### config.mk
export PLATFORM = ihp-sg13g2
export DESIGN_NAME = xcel_bram_read_responder
export DESIGN_NICKNAME = d
export VERILOG_FILES = /design/src/rtl/xcel_bram_read_responder.sv
export SDC_FILE = /design/constraint.sdc
export NUM_CORES = 1
export LEC_CHECK = 0
export BUFFER_PORTS_ARGS = -buffer_cell sg13g2_buf_2
export CORE_ASPECT_RATIO = 0.9
export CORE_UTILIZATION = 55
export CTS_CLUSTER_SIZE = 4
export DETAILED_ROUTE_END_ITERATION = 16
export PLACE_DENSITY_LB_ADDON = 0.15
export SLEW_MARGIN = 40
export SYNTH_ARGS = -nofsm -noshare
export SYNTH_HDL_FRONTEND = slang
export SYNTH_SLANG_ARGS = --single-unit
### constraint.sdc
create_clock -name clk -period 1.66 [get_ports clk]
set_input_delay 0.332 -clock clk [delete_from_list [all_inputs] [get_ports clk]]
set_output_delay 0.332 -clock clk [all_outputs]
set_load 0.1 [all_outputs]
### src/rtl/xcel_bram_read_responder.sv
// Byte-read responder for a compute unit: a one-word line buffer in front of a
// 32-bit synchronous RAM, with saturating hit/miss counters.
`timescale 1ns/1ps
module xcel_bram_read_responder #(
   parameter int AWIDTH = 10,
   parameter int DWIDTH = 8
) (
   input  logic              clk,
   input  logic              rst_n,
   input  logic [31:0]       req_addr,
   input  logic              req_ready,
   output logic [DWIDTH-1:0] rsp_data,
   output logic              rsp_valid,
   output logic [AWIDTH-1:0] mem_addr,
   output logic              mem_en,
   input  logic [31:0]       mem_q,
   input  logic              inv,
   input  logic              cnt_clr,
   output logic [31:0]       hit_cnt,
   output logic [31:0]       miss_cnt
);

   typedef enum logic [1:0] {IDLE, FETCH, CAPTURE, RESP} state_t;

   state_t              r_state;
   state_t              w_next;
   logic                r_line_valid;
   logic [AWIDTH-1:0]   r_tag;
   logic [AWIDTH-1:0]   r_req_tag;
   logic [1:0]          r_sel;
   logic [31:0]         r_word;
   logic [DWIDTH-1:0]   r_rsp_data;
   logic [31:0]         r_hit_cnt;
   logic [31:0]         r_miss_cnt;

   logic [AWIDTH-1:0]   w_req_tag;
   logic                w_sample;
   logic                w_hit;
   logic                w_miss;
   logic [DWIDTH-1:0]   w_hit_byte;
   logic [DWIDTH-1:0]   w_cap_byte;
   logic                w_unused_addr;

   // Upper address bits wrap away: only the low AWIDTH word-address bits matter.
   assign w_req_tag     = req_addr[AWIDTH+1:2];
   assign w_unused_addr = ^req_addr[31:AWIDTH+2];

   assign w_sample   = (r_state == IDLE) && req_ready;
   assign w_hit      = w_sample && r_line_valid && (r_tag == w_req_tag) && !inv;
   assign w_miss     = w_sample && !w_hit;
   assign w_hit_byte = r_word[{req_addr[1:0], 3'b000} +: DWIDTH];
   assign w_cap_byte = r_word[{r_sel, 3'b000} +: DWIDTH];

   // RAM strobe is combinational from the lookup, so it is gated by reset directly.
   assign mem_en    = w_miss && rst_n;
   assign mem_addr  = mem_en ? w_req_tag : '0;
   assign rsp_valid = (r_state == RESP);
   assign rsp_data  = r_rsp_data;
   assign hit_cnt   = r_hit_cnt;
   assign miss_cnt  = r_miss_cnt;

   always_ff @(posedge clk or negedge rst_n) begin
      if (!rst_n) r_state <= IDLE;
      else        r_state <= w_next;
   end

   always_comb begin
      w_next = r_state;
      unique case (r_state)
         IDLE: begin
            if (w_hit)       w_next = RESP;
            else if (w_miss) w_next = FETCH;
         end
         FETCH:   w_next = CAPTURE;
         CAPTURE: w_next = RESP;
         RESP:    w_next = IDLE;
         default: w_next = IDLE;
      endcase
   end

   always_ff @(posedge clk or negedge rst_n) begin
      if (!rst_n) begin
         r_line_valid <= 1'b0;
         r_tag        <= '0;
         r_req_tag    <= '0;
         r_sel        <= '0;
         r_word       <= '0;
         r_rsp_data   <= '0;
      end else begin
         if (w_sample) begin
            r_req_tag <= w_req_tag;
            r_sel     <= req_addr[1:0];
         end
         if (w_hit) r_rsp_data <= w_hit_byte;
         if (r_state == FETCH) begin
            r_word <= mem_q;
            r_tag  <= r_req_tag;
         end
         if (r_state == CAPTURE) r_rsp_data <= w_cap_byte;
         // An invalidate anywhere, including mid-fill, leaves the line invalid.
         if (inv)                    r_line_valid <= 1'b0;
         else if (r_state == FETCH)  r_line_valid <= 1'b1;
      end
   end

   always_ff @(posedge clk or negedge rst_n) begin
      if (!rst_n) begin
         r_hit_cnt  <= '0;
         r_miss_cnt <= '0;
      end else if (cnt_clr) begin
         r_hit_cnt  <= '0;
         r_miss_cnt <= '0;
      end else begin
         if (w_hit  && (r_hit_cnt  != '1)) r_hit_cnt  <= r_hit_cnt + 32'd1;
         if (w_miss && (r_miss_cnt != '1)) r_miss_cnt <= r_miss_cnt + 32'd1;
      end
   end

endmodule

### ihp-sg13g2_excerpts/config.mk
# Excerpt of ihp-sg13g2/config.mk
# A value set with ?= is a default, which the design's own settings replace.
export DONT_USE_CELLS += \
sg13g2_lgcp_1 \
sg13g2_sighold \
sg13g2_slgcp_1 \
sg13g2_dfrbp_2
export CORE_MARGIN ?= 17.5
export PLACE_DENSITY ?= 0.65
export MIN_ROUTING_LAYER    ?= Metal2
export MAX_ROUTING_LAYER    ?= Metal5
### ihp-sg13g2_excerpts/tech.lef
# Excerpt of ihp-sg13g2/lef/sg13g2_tech.lef
LAYER Metal1
  TYPE ROUTING ;
  DIRECTION HORIZONTAL ;
  PITCH 0.42 ;
  WIDTH 0.16 ;
END Metal1
LAYER Metal2
  TYPE ROUTING ;
  DIRECTION VERTICAL ;
  PITCH 0.48 ;
  WIDTH 0.20 ;
END Metal2
LAYER Metal3
  TYPE ROUTING ;
  DIRECTION HORIZONTAL ;
  PITCH 0.42 ;
  WIDTH 0.20 ;
END Metal3
LAYER Metal4
  TYPE ROUTING ;
  DIRECTION VERTICAL ;
  PITCH 0.48 ;
  WIDTH 0.20 ;
END Metal4
LAYER Metal5
  TYPE ROUTING ;
  DIRECTION HORIZONTAL ;
  PITCH 0.42 ;
  WIDTH 0.20 ;
END Metal5
# Excerpt of ihp-sg13g2/lef/sg13g2_stdcell.lef
SITE CoreSite
  CLASS CORE ;
  SIZE 0.48 BY 3.78 ;
END CoreSite
### ihp-sg13g2_excerpts/setRC.tcl
# Excerpt of ihp-sg13g2/setRC.tcl
# Resistance in kohm and capacitance in pF, per um of wire. Final timing uses extracted values instead.
set_layer_rc -layer Metal2 -resistance 2.53519E-03 -capacitance 1.69121E-04
set_layer_rc -layer Metal3 -resistance 1.54329E-03 -capacitance 1.82832E-04
set_layer_rc -layer Metal4 -resistance 6.31424E-04 -capacitance 1.66454E-04
set_layer_rc -layer Metal5 -resistance 6.84051E-04 -capacitance 8.57431E-05
set_wire_rc -signal -resistance 2.07259E-03 -capacitance 1.73072E-04
set_wire_rc -clock -resistance 2.48603E-03 -capacitance 1.44812E-04
### ihp-sg13g2_excerpts/cells.lib
/* Excerpt of the cell library that the flow read, with its values unchanged. It holds, for a
   selection of cell families, the type with the most total area after synthesis of the first run.
   It also covers part of the worst setup path after synthesis of the first run. Some of that path's
   arcs have their delay table, with only the index points near the path's slews and loads. Of an
   arc's conditions, only those that set its delay on the path are kept. The other tables are
   samples, cut to their first index points. Other cells, attributes and tables are omitted. */
/* ihp-sg13g2/lib/sg13g2_stdcell_typ_1p20V_25C.lib */
library (sg13g2_stdcell_typ_1p20V_25C) {
  delay_model : table_lookup;
  capacitive_load_unit (1,pf);
  leakage_power_unit : "1pW";
  time_unit : "1ns";
  voltage_unit : "1V";
  nom_temperature : 25;
  nom_voltage : 1.2;
  operating_conditions (sg13g2_stdcell_typ_1p20V_25C) {
    process : 1;
    temperature : 25;
    voltage : 1.2;
  }
  lu_table_template (TIMING_DELAY_7x7ds1) {
    variable_1 : input_net_transition;
    variable_2 : total_output_net_capacitance;
  }
  power_lut_template (passive_POWER_7x1ds1) {
    variable_1 : input_transition_time;
  }
  cell (sg13g2_and2_1) {
    area : 9.072;
    pin (X) {
      direction : "output";
      function : "(A*B)";
      max_capacitance : 0.3;
      timing () {
        related_pin : "B";
        timing_sense : positive_unate;
        timing_type : combinational;
        cell_fall (TIMING_DELAY_7x7ds1) {
          index_1 ("0.0186, 0.0966, 0.174, 0.3294, 0.6408");
          index_2 ("0.001, 0.0234, 0.039, 0.0648, 0.108");
          values ( \
            "0.0614448, 0.117965, 0.153018, 0.210706, 0.306659", \
            "0.0973659, 0.155017, 0.190214, 0.247848, 0.344", \
            "0.120862, 0.179861, 0.215178, 0.272913, 0.36892", \
            "0.154212, 0.216689, 0.252002, 0.309939, 0.406068", \
            "0.199945, 0.269128, 0.304506, 0.362277, 0.458214" \
          );
        }
      }
    }
    pin (A) {
      direction : "input";
      capacitance : 0.00254256;
    }
    pin (B) {
      direction : "input";
      capacitance : 0.00253612;
    }
  }
  cell (sg13g2_buf_1) {
    area : 7.2576;
    pin (X) {
      direction : "output";
      function : "A";
      max_capacitance : 0.3;
      timing () {
        related_pin : "A";
        timing_sense : positive_unate;
        timing_type : combinational;
        cell_rise (TIMING_DELAY_7x7ds1) {
          index_1 ("0.0966, 0.174, 0.3294");
          index_2 ("0.001, 0.0234, 0.039");
          values ( \
            "0.0829743, 0.149228, 0.192875", \
            "0.103788, 0.170779, 0.214343", \
            "0.132908, 0.202704, 0.246186" \
          );
        }
      }
    }
    pin (A) {
      direction : "input";
      capacitance : 0.00226339;
    }
  }
  cell (sg13g2_dfrbpq_1) {
    area : 48.9888;
    cell_leakage_power : 510.516;
    pin (Q) {
      direction : "output";
      function : "IQ";
      max_capacitance : 0.3;
    }
    pin (CLK) {
      direction : "input";
      capacitance : 0.00276968;
      internal_power () {
        rise_power (passive_POWER_7x1ds1) {
          index_1 ("0.0186, 0.0966");
          values ( \
            "0.0110468, 0.0106605" \
          );
        }
      }
    }
    pin (D) {
      direction : "input";
      capacitance : 0.00141962;
    }
    pin (RESET_B) {
      direction : "input";
      capacitance : 0.00508666;
    }
    ff (IQ,IQN) {
      clear : "RESET_B'";
      clocked_on : "CLK";
      next_state : "D";
    }
  }
  cell (sg13g2_mux2_1) {
    area : 18.144;
    cell_leakage_power : 246.339;
    pin (X) {
      direction : "output";
      function : "(!S*A0)+(S*A1)";
      max_capacitance : 0.3;
    }
    pin (A0) {
      direction : "input";
      capacitance : 0.00278055;
    }
    pin (A1) {
      direction : "input";
      capacitance : 0.00288461;
    }
    pin (S) {
      direction : "input";
      capacitance : 0.00505031;
    }
  }
  cell (sg13g2_nand4_1) {
    area : 10.8864;
    pin (Y) {
      direction : "output";
      function : "!(A*B*C*D)";
      max_capacitance : 0.3;
      timing () {
        related_pin : "D";
        timing_sense : negative_unate;
        timing_type : combinational;
        cell_fall (TIMING_DELAY_7x7ds1) {
          index_1 ("0.0186, 0.0966, 0.174");
          index_2 ("0.001, 0.0234");
          values ( \
            "0.0829563, 0.26089", \
            "0.108794, 0.289985", \
            "0.1265, 0.313436" \
          );
        }
      }
    }
    pin (A) {
      direction : "input";
      capacitance : 0.00287103;
    }
    pin (B) {
      direction : "input";
      capacitance : 0.00301034;
    }
    pin (C) {
      direction : "input";
      capacitance : 0.00302907;
    }
    pin (D) {
      direction : "input";
      capacitance : 0.00299934;
    }
  }
  cell (sg13g2_nor2_1) {
    area : 7.2576;
    pin (Y) {
      direction : "output";
      function : "!(A+B)";
      max_capacitance : 0.3;
      timing () {
        related_pin : "B";
        timing_sense : negative_unate;
        timing_type : combinational;
        cell_fall (TIMING_DELAY_7x7ds1) {
          index_1 ("0.0966, 0.174, 0.3294");
          index_2 ("0.001, 0.0234");
          values ( \
            "0.0431965, 0.119781", \
            "0.0545436, 0.154157", \
            "0.0688692, 0.205559" \
          );
        }
      }
    }
    pin (A) {
      direction : "input";
      capacitance : 0.00304068;
    }
    pin (B) {
      direction : "input";
      capacitance : 0.00291906;
    }
  }
  cell (sg13g2_nor4_1) {
    area : 10.8864;
    pin (Y) {
      direction : "output";
      function : "!(A+B+C+D)";
      max_capacitance : 0.3;
      timing () {
        related_pin : "A";
        timing_sense : negative_unate;
        timing_type : combinational;
        cell_rise (TIMING_DELAY_7x7ds1) {
          index_1 ("0.0966, 0.174");
          index_2 ("0.001, 0.0234");
          values ( \
            "0.141161, 0.408673", \
            "0.158012, 0.427982" \
          );
        }
      }
    }
    pin (A) {
      direction : "input";
      capacitance : 0.00298675;
    }
    pin (B) {
      direction : "input";
      capacitance : 0.003003;
    }
    pin (C) {
      direction : "input";
      capacitance : 0.00297233;
    }
    pin (D) {
      direction : "input";
      capacitance : 0.00283259;
    }
  }
  cell (sg13g2_xnor2_1) {
    area : 14.5152;
    cell_leakage_power : 194.767;
    pin (Y) {
      direction : "output";
      function : "!(A^B)";
      max_capacitance : 0.3;
      timing () {
        related_pin : "B";
        timing_sense : positive_unate;
        timing_type : combinational;
        when : "A";
        cell_rise (TIMING_DELAY_7x7ds1) {
          index_1 ("0.0186, 0.0966");
          index_2 ("0.001, 0.0234, 0.039");
          values ( \
            "0.0680719, 0.134896, 0.177704", \
            "0.100331, 0.168662, 0.211868" \
          );
        }
      }
    }
    pin (A) {
      direction : "input";
      capacitance : 0.00562179;
    }
    pin (B) {
      direction : "input";
      capacitance : 0.00508831;
    }
  }
}
======== Cells and area after synthesis of the first run, for the excerpt's cell types ========
instances and area
  library cell                   count  area (µm²)
  dfrbpq_1                       129    6319.6
  mux2_1                         54     979.8
  xnor2_1                        37     537.1
  nor2_1                         73     529.8
  nand4_1                        39     424.6
  and2_1                         37     335.7
  buf_1                          33     239.5
  nor4_1                         21     228.6
  types not in the excerpt (20)  182    2331.5
  total                          605    11926.1

======== Slew, load and delay along the worst setup path after synthesis of the first run ========
No wires, ideal clock.
launch
  path type ............................... input to output
  input arrival ........................... 0.3320 ns
arcs
  library cell  pins    edge in and out  slew at the input (ns)  output load (pF)  arc delay (ns)  arrival at the output (ns)
  xnor2_1       B to Y  rise to rise     0.0000                  0.0031            0.0667          0.3987
  nand4_1       D to Y  rise to fall     0.0584                  0.0056            0.1330          0.5317
  nor4_1        A to Y  fall to rise     0.1036                  0.0023            0.1581          0.6898
  buf_1         A to X  rise to rise     0.1101                  0.0241            0.1549          0.8447
  nor2_1        B to Y  rise to fall     0.1070                  0.0084            0.0709          0.9156
  and2_1        B to X  fall to fall     0.0564                  0.0047            0.0883          1.0040
  buf_1         A to X  fall to fall     0.0271                  0.1223            0.3317          1.3357
  and2_1        B to X  fall to fall     0.3771                  0.1000            0.3963          1.7319
end of the path
  data arrival time ....................... 1.7319 ns
  data required time ...................... 1.3280 ns
  setup slack ............................. -0.4039 ns

==> results of run 1 <==
## cells by family (layout without fill, tap and decap cells)
family,after synthesis,after routing,synth area share
simple gates,256,256,0.199
mux,70,70,0.133
xor+xnor,66,66,0.0803
compound gates,28,28,0.0213
buf+inv,56,314,0.0358
flops,129,129,0.530
## metal layers
metal   vias to the layer above  global-route usage  wire, um
Metal5                        -                   0        20
Metal4                        4             0.00441       452
Metal3                       75               0.148     10000
Metal2                     2335               0.248     13300
Metal1                     2769                   -         -
## synth_stat cells, drive strengths merged
| library cell | n | area share |
|---|---|---|
| nor2b | 3 | 0.0023 |
| or4 | 1 | 0.0012 |
| nor4 | 23 | 0.023 |
| or3 | 4 | 0.0044 |
| dfrbpq | 129 | 0.53 |
| and3 | 8 | 0.0085 |
| nand3b | 1 | 0.0011 |
| nor3 | 15 | 0.011 |
| buf | 43 | 0.030 |
| nand3 | 25 | 0.019 |
| mux2 | 54 | 0.082 |
| and4 | 6 | 0.0073 |
| mux4 | 16 | 0.051 |
| xnor2 | 37 | 0.045 |
| nand4 | 39 | 0.036 |
| and2 | 37 | 0.028 |
| a21oi | 22 | 0.017 |
| xor2 | 29 | 0.035 |
| nor2 | 73 | 0.044 |
| o21ai | 6 | 0.0046 |
| inv | 13 | 0.0059 |
| nand2 | 18 | 0.011 |
| nand2b | 3 | 0.0023 |
## power groups by stage
stage               Combinational [mW]  Sequential (mW)  Clock, mW
floorplan                         1.57             5.94          0
detailed placement                2.41             5.76          0
global route                      2.63             5.84       4.24
global placement                  2.35             5.73          0
finish                            2.45             5.76       4.06
CTS                               2.46             5.75       4.09
## through the flow
stage                     std cells  TNS [ns]
after global placement          796     -5.32
after global routing            863     -4.30
after detailed placement        796     -8.55
after CTS                       863     -2.49
final                           863     -2.46
after floorplan                 605         0
## flip-flops by register name (all words and copies together) (netlist names), 2 cells and up
signal,flops
r_tag,10
miss_cnt,32
r_word,32
rsp_data,8
r_req_tag,10
r_sel,2
hit_cnt,32
r_state,2
## timing repair
action / in CTS / in global routing
cloned: 0 / 0
endpoints found under the hold margin: 0 / 0
setup endpoints to repair: 11 / 76
pin swaps: 11 / 13
resized for setup: 24 / 24
setup buffers: 9 / 5
## critical path: stages (launching register included)
cell	delay, ns
dfrbpq_2	0.19
xnor2_1	0.11
nand4_1	0.13
buf_2	0.12
nor4_2	0.18
nor2_2	0.07
and2_2	0.12
buf_8	0.08
and2_2	0.10
buf_16	0.09
## path summary, 6_finish.rpt
path,start,end,slack (ns),cells past startpoint
worst max-delay path,r_tag[3]$_DFFE_PN0P_,mem_addr[6],-0.23,9
worst min-delay path,cnt_clr,miss_cnt[19]$_DFFE_PN0P_,0.15,2
worst max register to register,r_tag[3]$_DFFE_PN0P_,hit_cnt[4]$_DFFE_PN0P_,0.07,12
worst min register to register,r_req_tag[4]$_DFFE_PN0P_,r_req_tag[4]$_DFFE_PN0P_,0.32,1
max in group asynchronous,rst_n,miss_cnt[12]$_DFFE_PN0P_,0.71,4
min in group asynchronous,rst_n,r_tag[9]$_DFFE_PN0P_,0.21,1
## area by class of cell
class / count / area, um2 / share of cell area
timing repair buffer: 242 / 2730 / 0.171
multi-input combinational: 420 / 5230 / 0.327
inverter: 13 / 70.8 / 0.00443
sequential: 129 / 6380 / 0.399
clock inverter: 1 / 5.44 / 0.000341
clock buffer: 58 / 1570 / 0.0982
==> results.sh, run 1 <==
export IMPL_status="finished with violations"
export IMPL_violations="fanout limit, setup timing"
export IMPL_whs_ns=0.147
export IMPL_port_buffers=132
export IMPL_finalMaxSlewViolations=0
export IMPL_worst_ir_drop_vdd_uv=10000
export IMPL_worstMarginPinSlew_ns=0.367
export IMPL_routed_via_count=5183
export IMPL_nWellTaps=0
export IMPL_final_common_cell="buf_2"
export IMPL_design_area_um2=16000
export IMPL_cp_data_required_time_ns=1.33
export IMPL_cts_made_buffers=49
export IMPL_switchingPower_mw=2.73
export IMPL_syn_area_per_cell_um2=19.7
export IMPL_endpoint_kind="output port"
export IMPL_final_hold_viol_count=0
export IMPL_setup_viol=11
export IMPL_worstPathArrival_ns=1.56
export IMPL_rsz0062_at_grt="true"
export IMPL_clock_path_buffers=3
export IMPL_cts_tree="built"
export IMPL_grt_pass1_wl_mm=37.9
export IMPL_p_int_mw=9.54
export IMPL_hold_buffers=0
export IMPL_clock_latency_ns=0.37
export IMPL_drv_fanout=1
export IMPL_dp_slack_ns=-0.218
export IMPL_first_pass_iters=4
export IMPL_max_freq_mhz=529
export IMPL_layout_common_cells="133 x buf_2, 97 x dfrbpq_1, 94 x buf_1, 71 x nor2_1, 54 x mux2_1"
export IMPL_gr_usage_all_layers=0.0975
export IMPL_syn_nets=674
export IMPL_netlist_area_um2=11900
export IMPL_via_per_inst=6.01
export IMPL_start_util=0.567
export IMPL_finalPower_mw=12.3
export IMPL_relSlewSlack=0.854
export IMPL_dieWidth_um=190
export IMPL_fin_ws_ns=-0.229
export IMPL_root_buffer="buf_8"
export IMPL_diodes=0
export IMPL_coreArea_um2=21000
export IMPL_startpoint_type="flip-flop"
export IMPL_grt_pass1_vias=5495
export IMPL_nFillCells=868
export IMPL_path_clk_slew_ns=0.02
export IMPL_fin_crit_sh=1.14
export IMPL_place_area_um2=14000
export IMPL_clkPwrFrac=0.331
export IMPL_rows=36
export IMPL_hold_path_class="in2reg"
export IMPL_layout_nets=924
export IMPL_drive_above_1_share=0.297
export IMPL_power_frac_comb=0.200
export IMPL_dieArea_um2=33200
export IMPL_gp_congestion=0.535
export IMPL_switching_share=0.222
export IMPL_final_core_util=0.760
export IMPL_ys_types=28
export IMPL_antenna_found_initial=0
export IMPL_power_frac_seq=0.469
export IMPL_fin_skew_ns=0.0127
export IMPL_area_growth_pct=34.0
export IMPL_yosys_warnings=1
export IMPL_drv_cap=0
export IMPL_clock_sinks=129
export IMPL_crit_type="reg2out"
export IMPL_crit_path_max_fanout=6
export IMPL_ys_seq_area_frac=0.530
export IMPL_wl_per_cell_um=27.6
export IMPL_ys_seq_elements=129
export IMPL_globalRouteOverflowTotal=0
export IMPL_grt_max_degree=17
export IMPL_hpwl_mm=18.0
export IMPL_syn_inst=605
export IMPL_leakage_nw=459
export IMPL_postRouteAntennaNets=0
export IMPL_die_height_um=175
export IMPL_period_needed_ns=1.89
export IMPL_drc=0
export IMPL_io_pins=153
export IMPL_drt_iter0_drc=264
export IMPL_routed_wl_mm=23.8
export IMPL_htree_num_levels=5
export IMPL_p_per_area_nw_per_um2=768
Note: power is estimated with default switching activity, not from simulation.
==> run 2, diff against run 1 <==
--- a/config.mk
+++ b/config.mk
@@ -11,6 +11,7 @@
 export CTS_CLUSTER_SIZE = 4
 export DETAILED_ROUTE_END_ITERATION = 16
 export PLACE_DENSITY_LB_ADDON = 0.15
+export SKIP_CTS_REPAIR_TIMING = 1
 export SLEW_MARGIN = 40
 export SYNTH_ARGS = -nofsm -noshare
 export SYNTH_HDL_FRONTEND = slang
==> run 2 against run 1 <==
Clock power barely moved. Via count fell by 1.2%. Clock skew rose by 0.00054 ns. Largest power group unchanged. Worst hold slack improved by 0.0024 ns. Critical endpoint unchanged. The run still ends with fanout limit, setup timing unresolved. Cell count fell by 0.58%. Die area did not move.
==> results.sh, run 2 (synthesis results as in run 1) <==
export IMPL_clock_sinks=129
export IMPL_r2r_start="r_tag[9]$_DFFE_PN0P_"
export IMPL_r2r_cells=9
export IMPL_r2r_end="miss_cnt[27]$_DFFE_PN0P_"
export IMPL_regArea_um2=6380
export IMPL_grt_max_degree=17
export IMPL_root_buffer="buf_8"
export IMPL_layout_nets=919
export IMPL_port_buffers=132
export IMPL_drt_iter0_drc=252
export IMPL_setup_viol=11
export IMPL_grt_pass1_wl_mm=37.4
export IMPL_drv_fanout=1
export IMPL_min_delay_start="cnt_clr"
export IMPL_crit_path_cell_trace="xnor2_1 -> nand4_1 -> nor4_2 -> buf_2 -> nor2_2 -> and2_2 -> buf_8 -> and2_2 -> buf_16"
export IMPL_cts_tree="built"
export IMPL_rows=36
export IMPL_period_needed_ns=1.93
export IMPL_htree_num_levels=5
export IMPL_first_pass_iters=4
export IMPL_fin_crit_sh=1.16
export IMPL_nWellTaps=0
export IMPL_wl_per_cell_um=27.3
export IMPL_rrSetupSlack_ns=0.10
export IMPL_gp_congestion=0.535
export IMPL_slowest_stage="nor4_2"
export IMPL_globalRouteOverflowTotal=0
export IMPL_nFillCells=898
export IMPL_gr_usage_all_layers=0.0962
export IMPL_drive_above_1_share=0.290
export IMPL_area_growth_pct=31.5
export IMPL_startpoint_type="flip-flop"
export IMPL_antenna_found_initial=0
export IMPL_via_per_inst=5.97
export IMPL_violations="fanout limit, setup timing"
export IMPL_finalMaxSlewViolations=0
export IMPL_crit_path_max_incr_delay_ns=0.21
export IMPL_path_clk_slew_ns=0.02
export IMPL_multi_input_area_um2=5240
export IMPL_layout_common_cells="134 x buf_2, 99 x buf_1, 96 x dfrbpq_1, 71 x nor2_1, 54 x mux2_1"
export IMPL_endpoint_kind="output port"
export IMPL_drc=0
export IMPL_worstHoldPathCells=2
export IMPL_io_pins=153
export IMPL_routed_wl_mm=23.5
export IMPL_clock_latency_ns=0.37
export IMPL_worst_ir_drop_vdd_uv=7840
export IMPL_die_height_um=175
export IMPL_worstMarginPinSlew_ns=0.367
export IMPL_routed_via_count=5123
export IMPL_final_hold_viol_count=0
export IMPL_crit_path_max_fanout=6
export IMPL_hold_path_endpoint="miss_cnt[19]$_DFFE_PN0P_"
export IMPL_hold_path_class="in2reg"
export IMPL_final_common_cell="buf_2"
export IMPL_cp_data_required_time_ns=1.33
export IMPL_start_util=0.567
export IMPL_crit_type="reg2out"
export IMPL_fin_skew_ns=0.0132
export IMPL_cts_made_buffers=49
export IMPL_hpwl_mm=18.0
export IMPL_clock_path_buffers=3
export IMPL_fin_ws_ns=-0.271
export IMPL_cp_common_cell="and2_2"
export IMPL_leakage_nw=466
export IMPL_whs_ns=0.150
export IMPL_drv_cap=0
export IMPL_p_per_area_nw_per_um2=781
export IMPL_dieArea_um2=33200
export IMPL_grt_pass1_vias=5427
export IMPL_worstPathArrival_ns=1.60
export IMPL_diodes=0
export IMPL_postRouteAntennaNets=0
export IMPL_max_freq_mhz=518
export IMPL_dieWidth_um=190
export IMPL_status="finished with violations"
export IMPL_relSlewSlack=0.854
export IMPL_rsz0062_at_grt="true"
export IMPL_coreArea_um2=21000
export IMPL_dp_slack_ns=-0.218
-- run 2: changes by cell type in the layout (fill, tap and decap cells not counted) --
cell,delta
nor4_2,+1
buf_8,-5
or4_1,-1
nor4_1,-1
or4_2,+1
dfrbpq_2,+1
buf_1,+5
buf_4,-1
dfrbpq_1,-1
buf_2,+1
buf_16,-5
-- run 2: worst max path at each step --
stage | endpoint | depth (start not counted) | startpoint | slack, ns
final | mem_addr[6] | 9 | r_tag[6]$_DFFE_PN0P_ | -0.27
after global routing | mem_addr[3] | 9 | r_tag[5]$_DFFE_PN0P_ | -0.40
after CTS | mem_addr[6] | 9 | r_tag[3]$_DFFE_PN0P_ | -0.41
after detailed placement | mem_addr[6] | 10 | req_addr[5] | -0.22
after global placement | mem_addr[7] | 10 | req_addr[5] | -0.17
after floorplan | miss_cnt[28]$_DFFE_PN0P_ | 7 | miss_cnt[3]$_DFFE_PN0P_ | 0.002
-- run 2: final cells by class --
type / count / share of cell area
flip-flops and latches: 129 / 0.407
multi-input cells: 420 / 0.334
repair buffers: 237 / 0.154
clock buffers: 58 / 0.100
inverters: 13 / 0.00451
clock inverters: 1 / 0.000347
-- run 2: where the power goes --
part	internal, mW	switching [mW]
registers	5.35	0.410
logic	1.28	1.16
clock network	2.91	1.15
total	9.54	2.71
-- run 2: critical path, delay by kind of cell, from the launching register on --
kind / cells / cell delay (ns)
AND/OR/NAND/NOR: 5 / 0.66
buffers and inverters: 3 / 0.30
flip-flops: 1 / 0.19
XOR/XNOR: 1 / 0.09
-- run 2: per-layer routing --
layer / vias up / wire [um] / global-route usage
Metal5: - / 0 / 0
Metal4: 0 / 312 / 0.00214
Metal3: 57 / 9960 / 0.148
Metal2: 2311 / 13200 / 0.246
Metal1: 2755 / - / -
-- run 2: per-stage QoR --
stage               cell area, um2   util  power, mW  cells  TNS [ns]
finish                       15700  0.746       12.3    858     -2.92
global route                 15700  0.746       12.7    858     -4.38
CTS                          15600  0.740       12.3    855     -4.27
detailed placement           14000  0.666       8.17    796     -8.55
global placement             14000  0.666       8.09    796     -5.32
floorplan                    12000      -       7.52    605         0
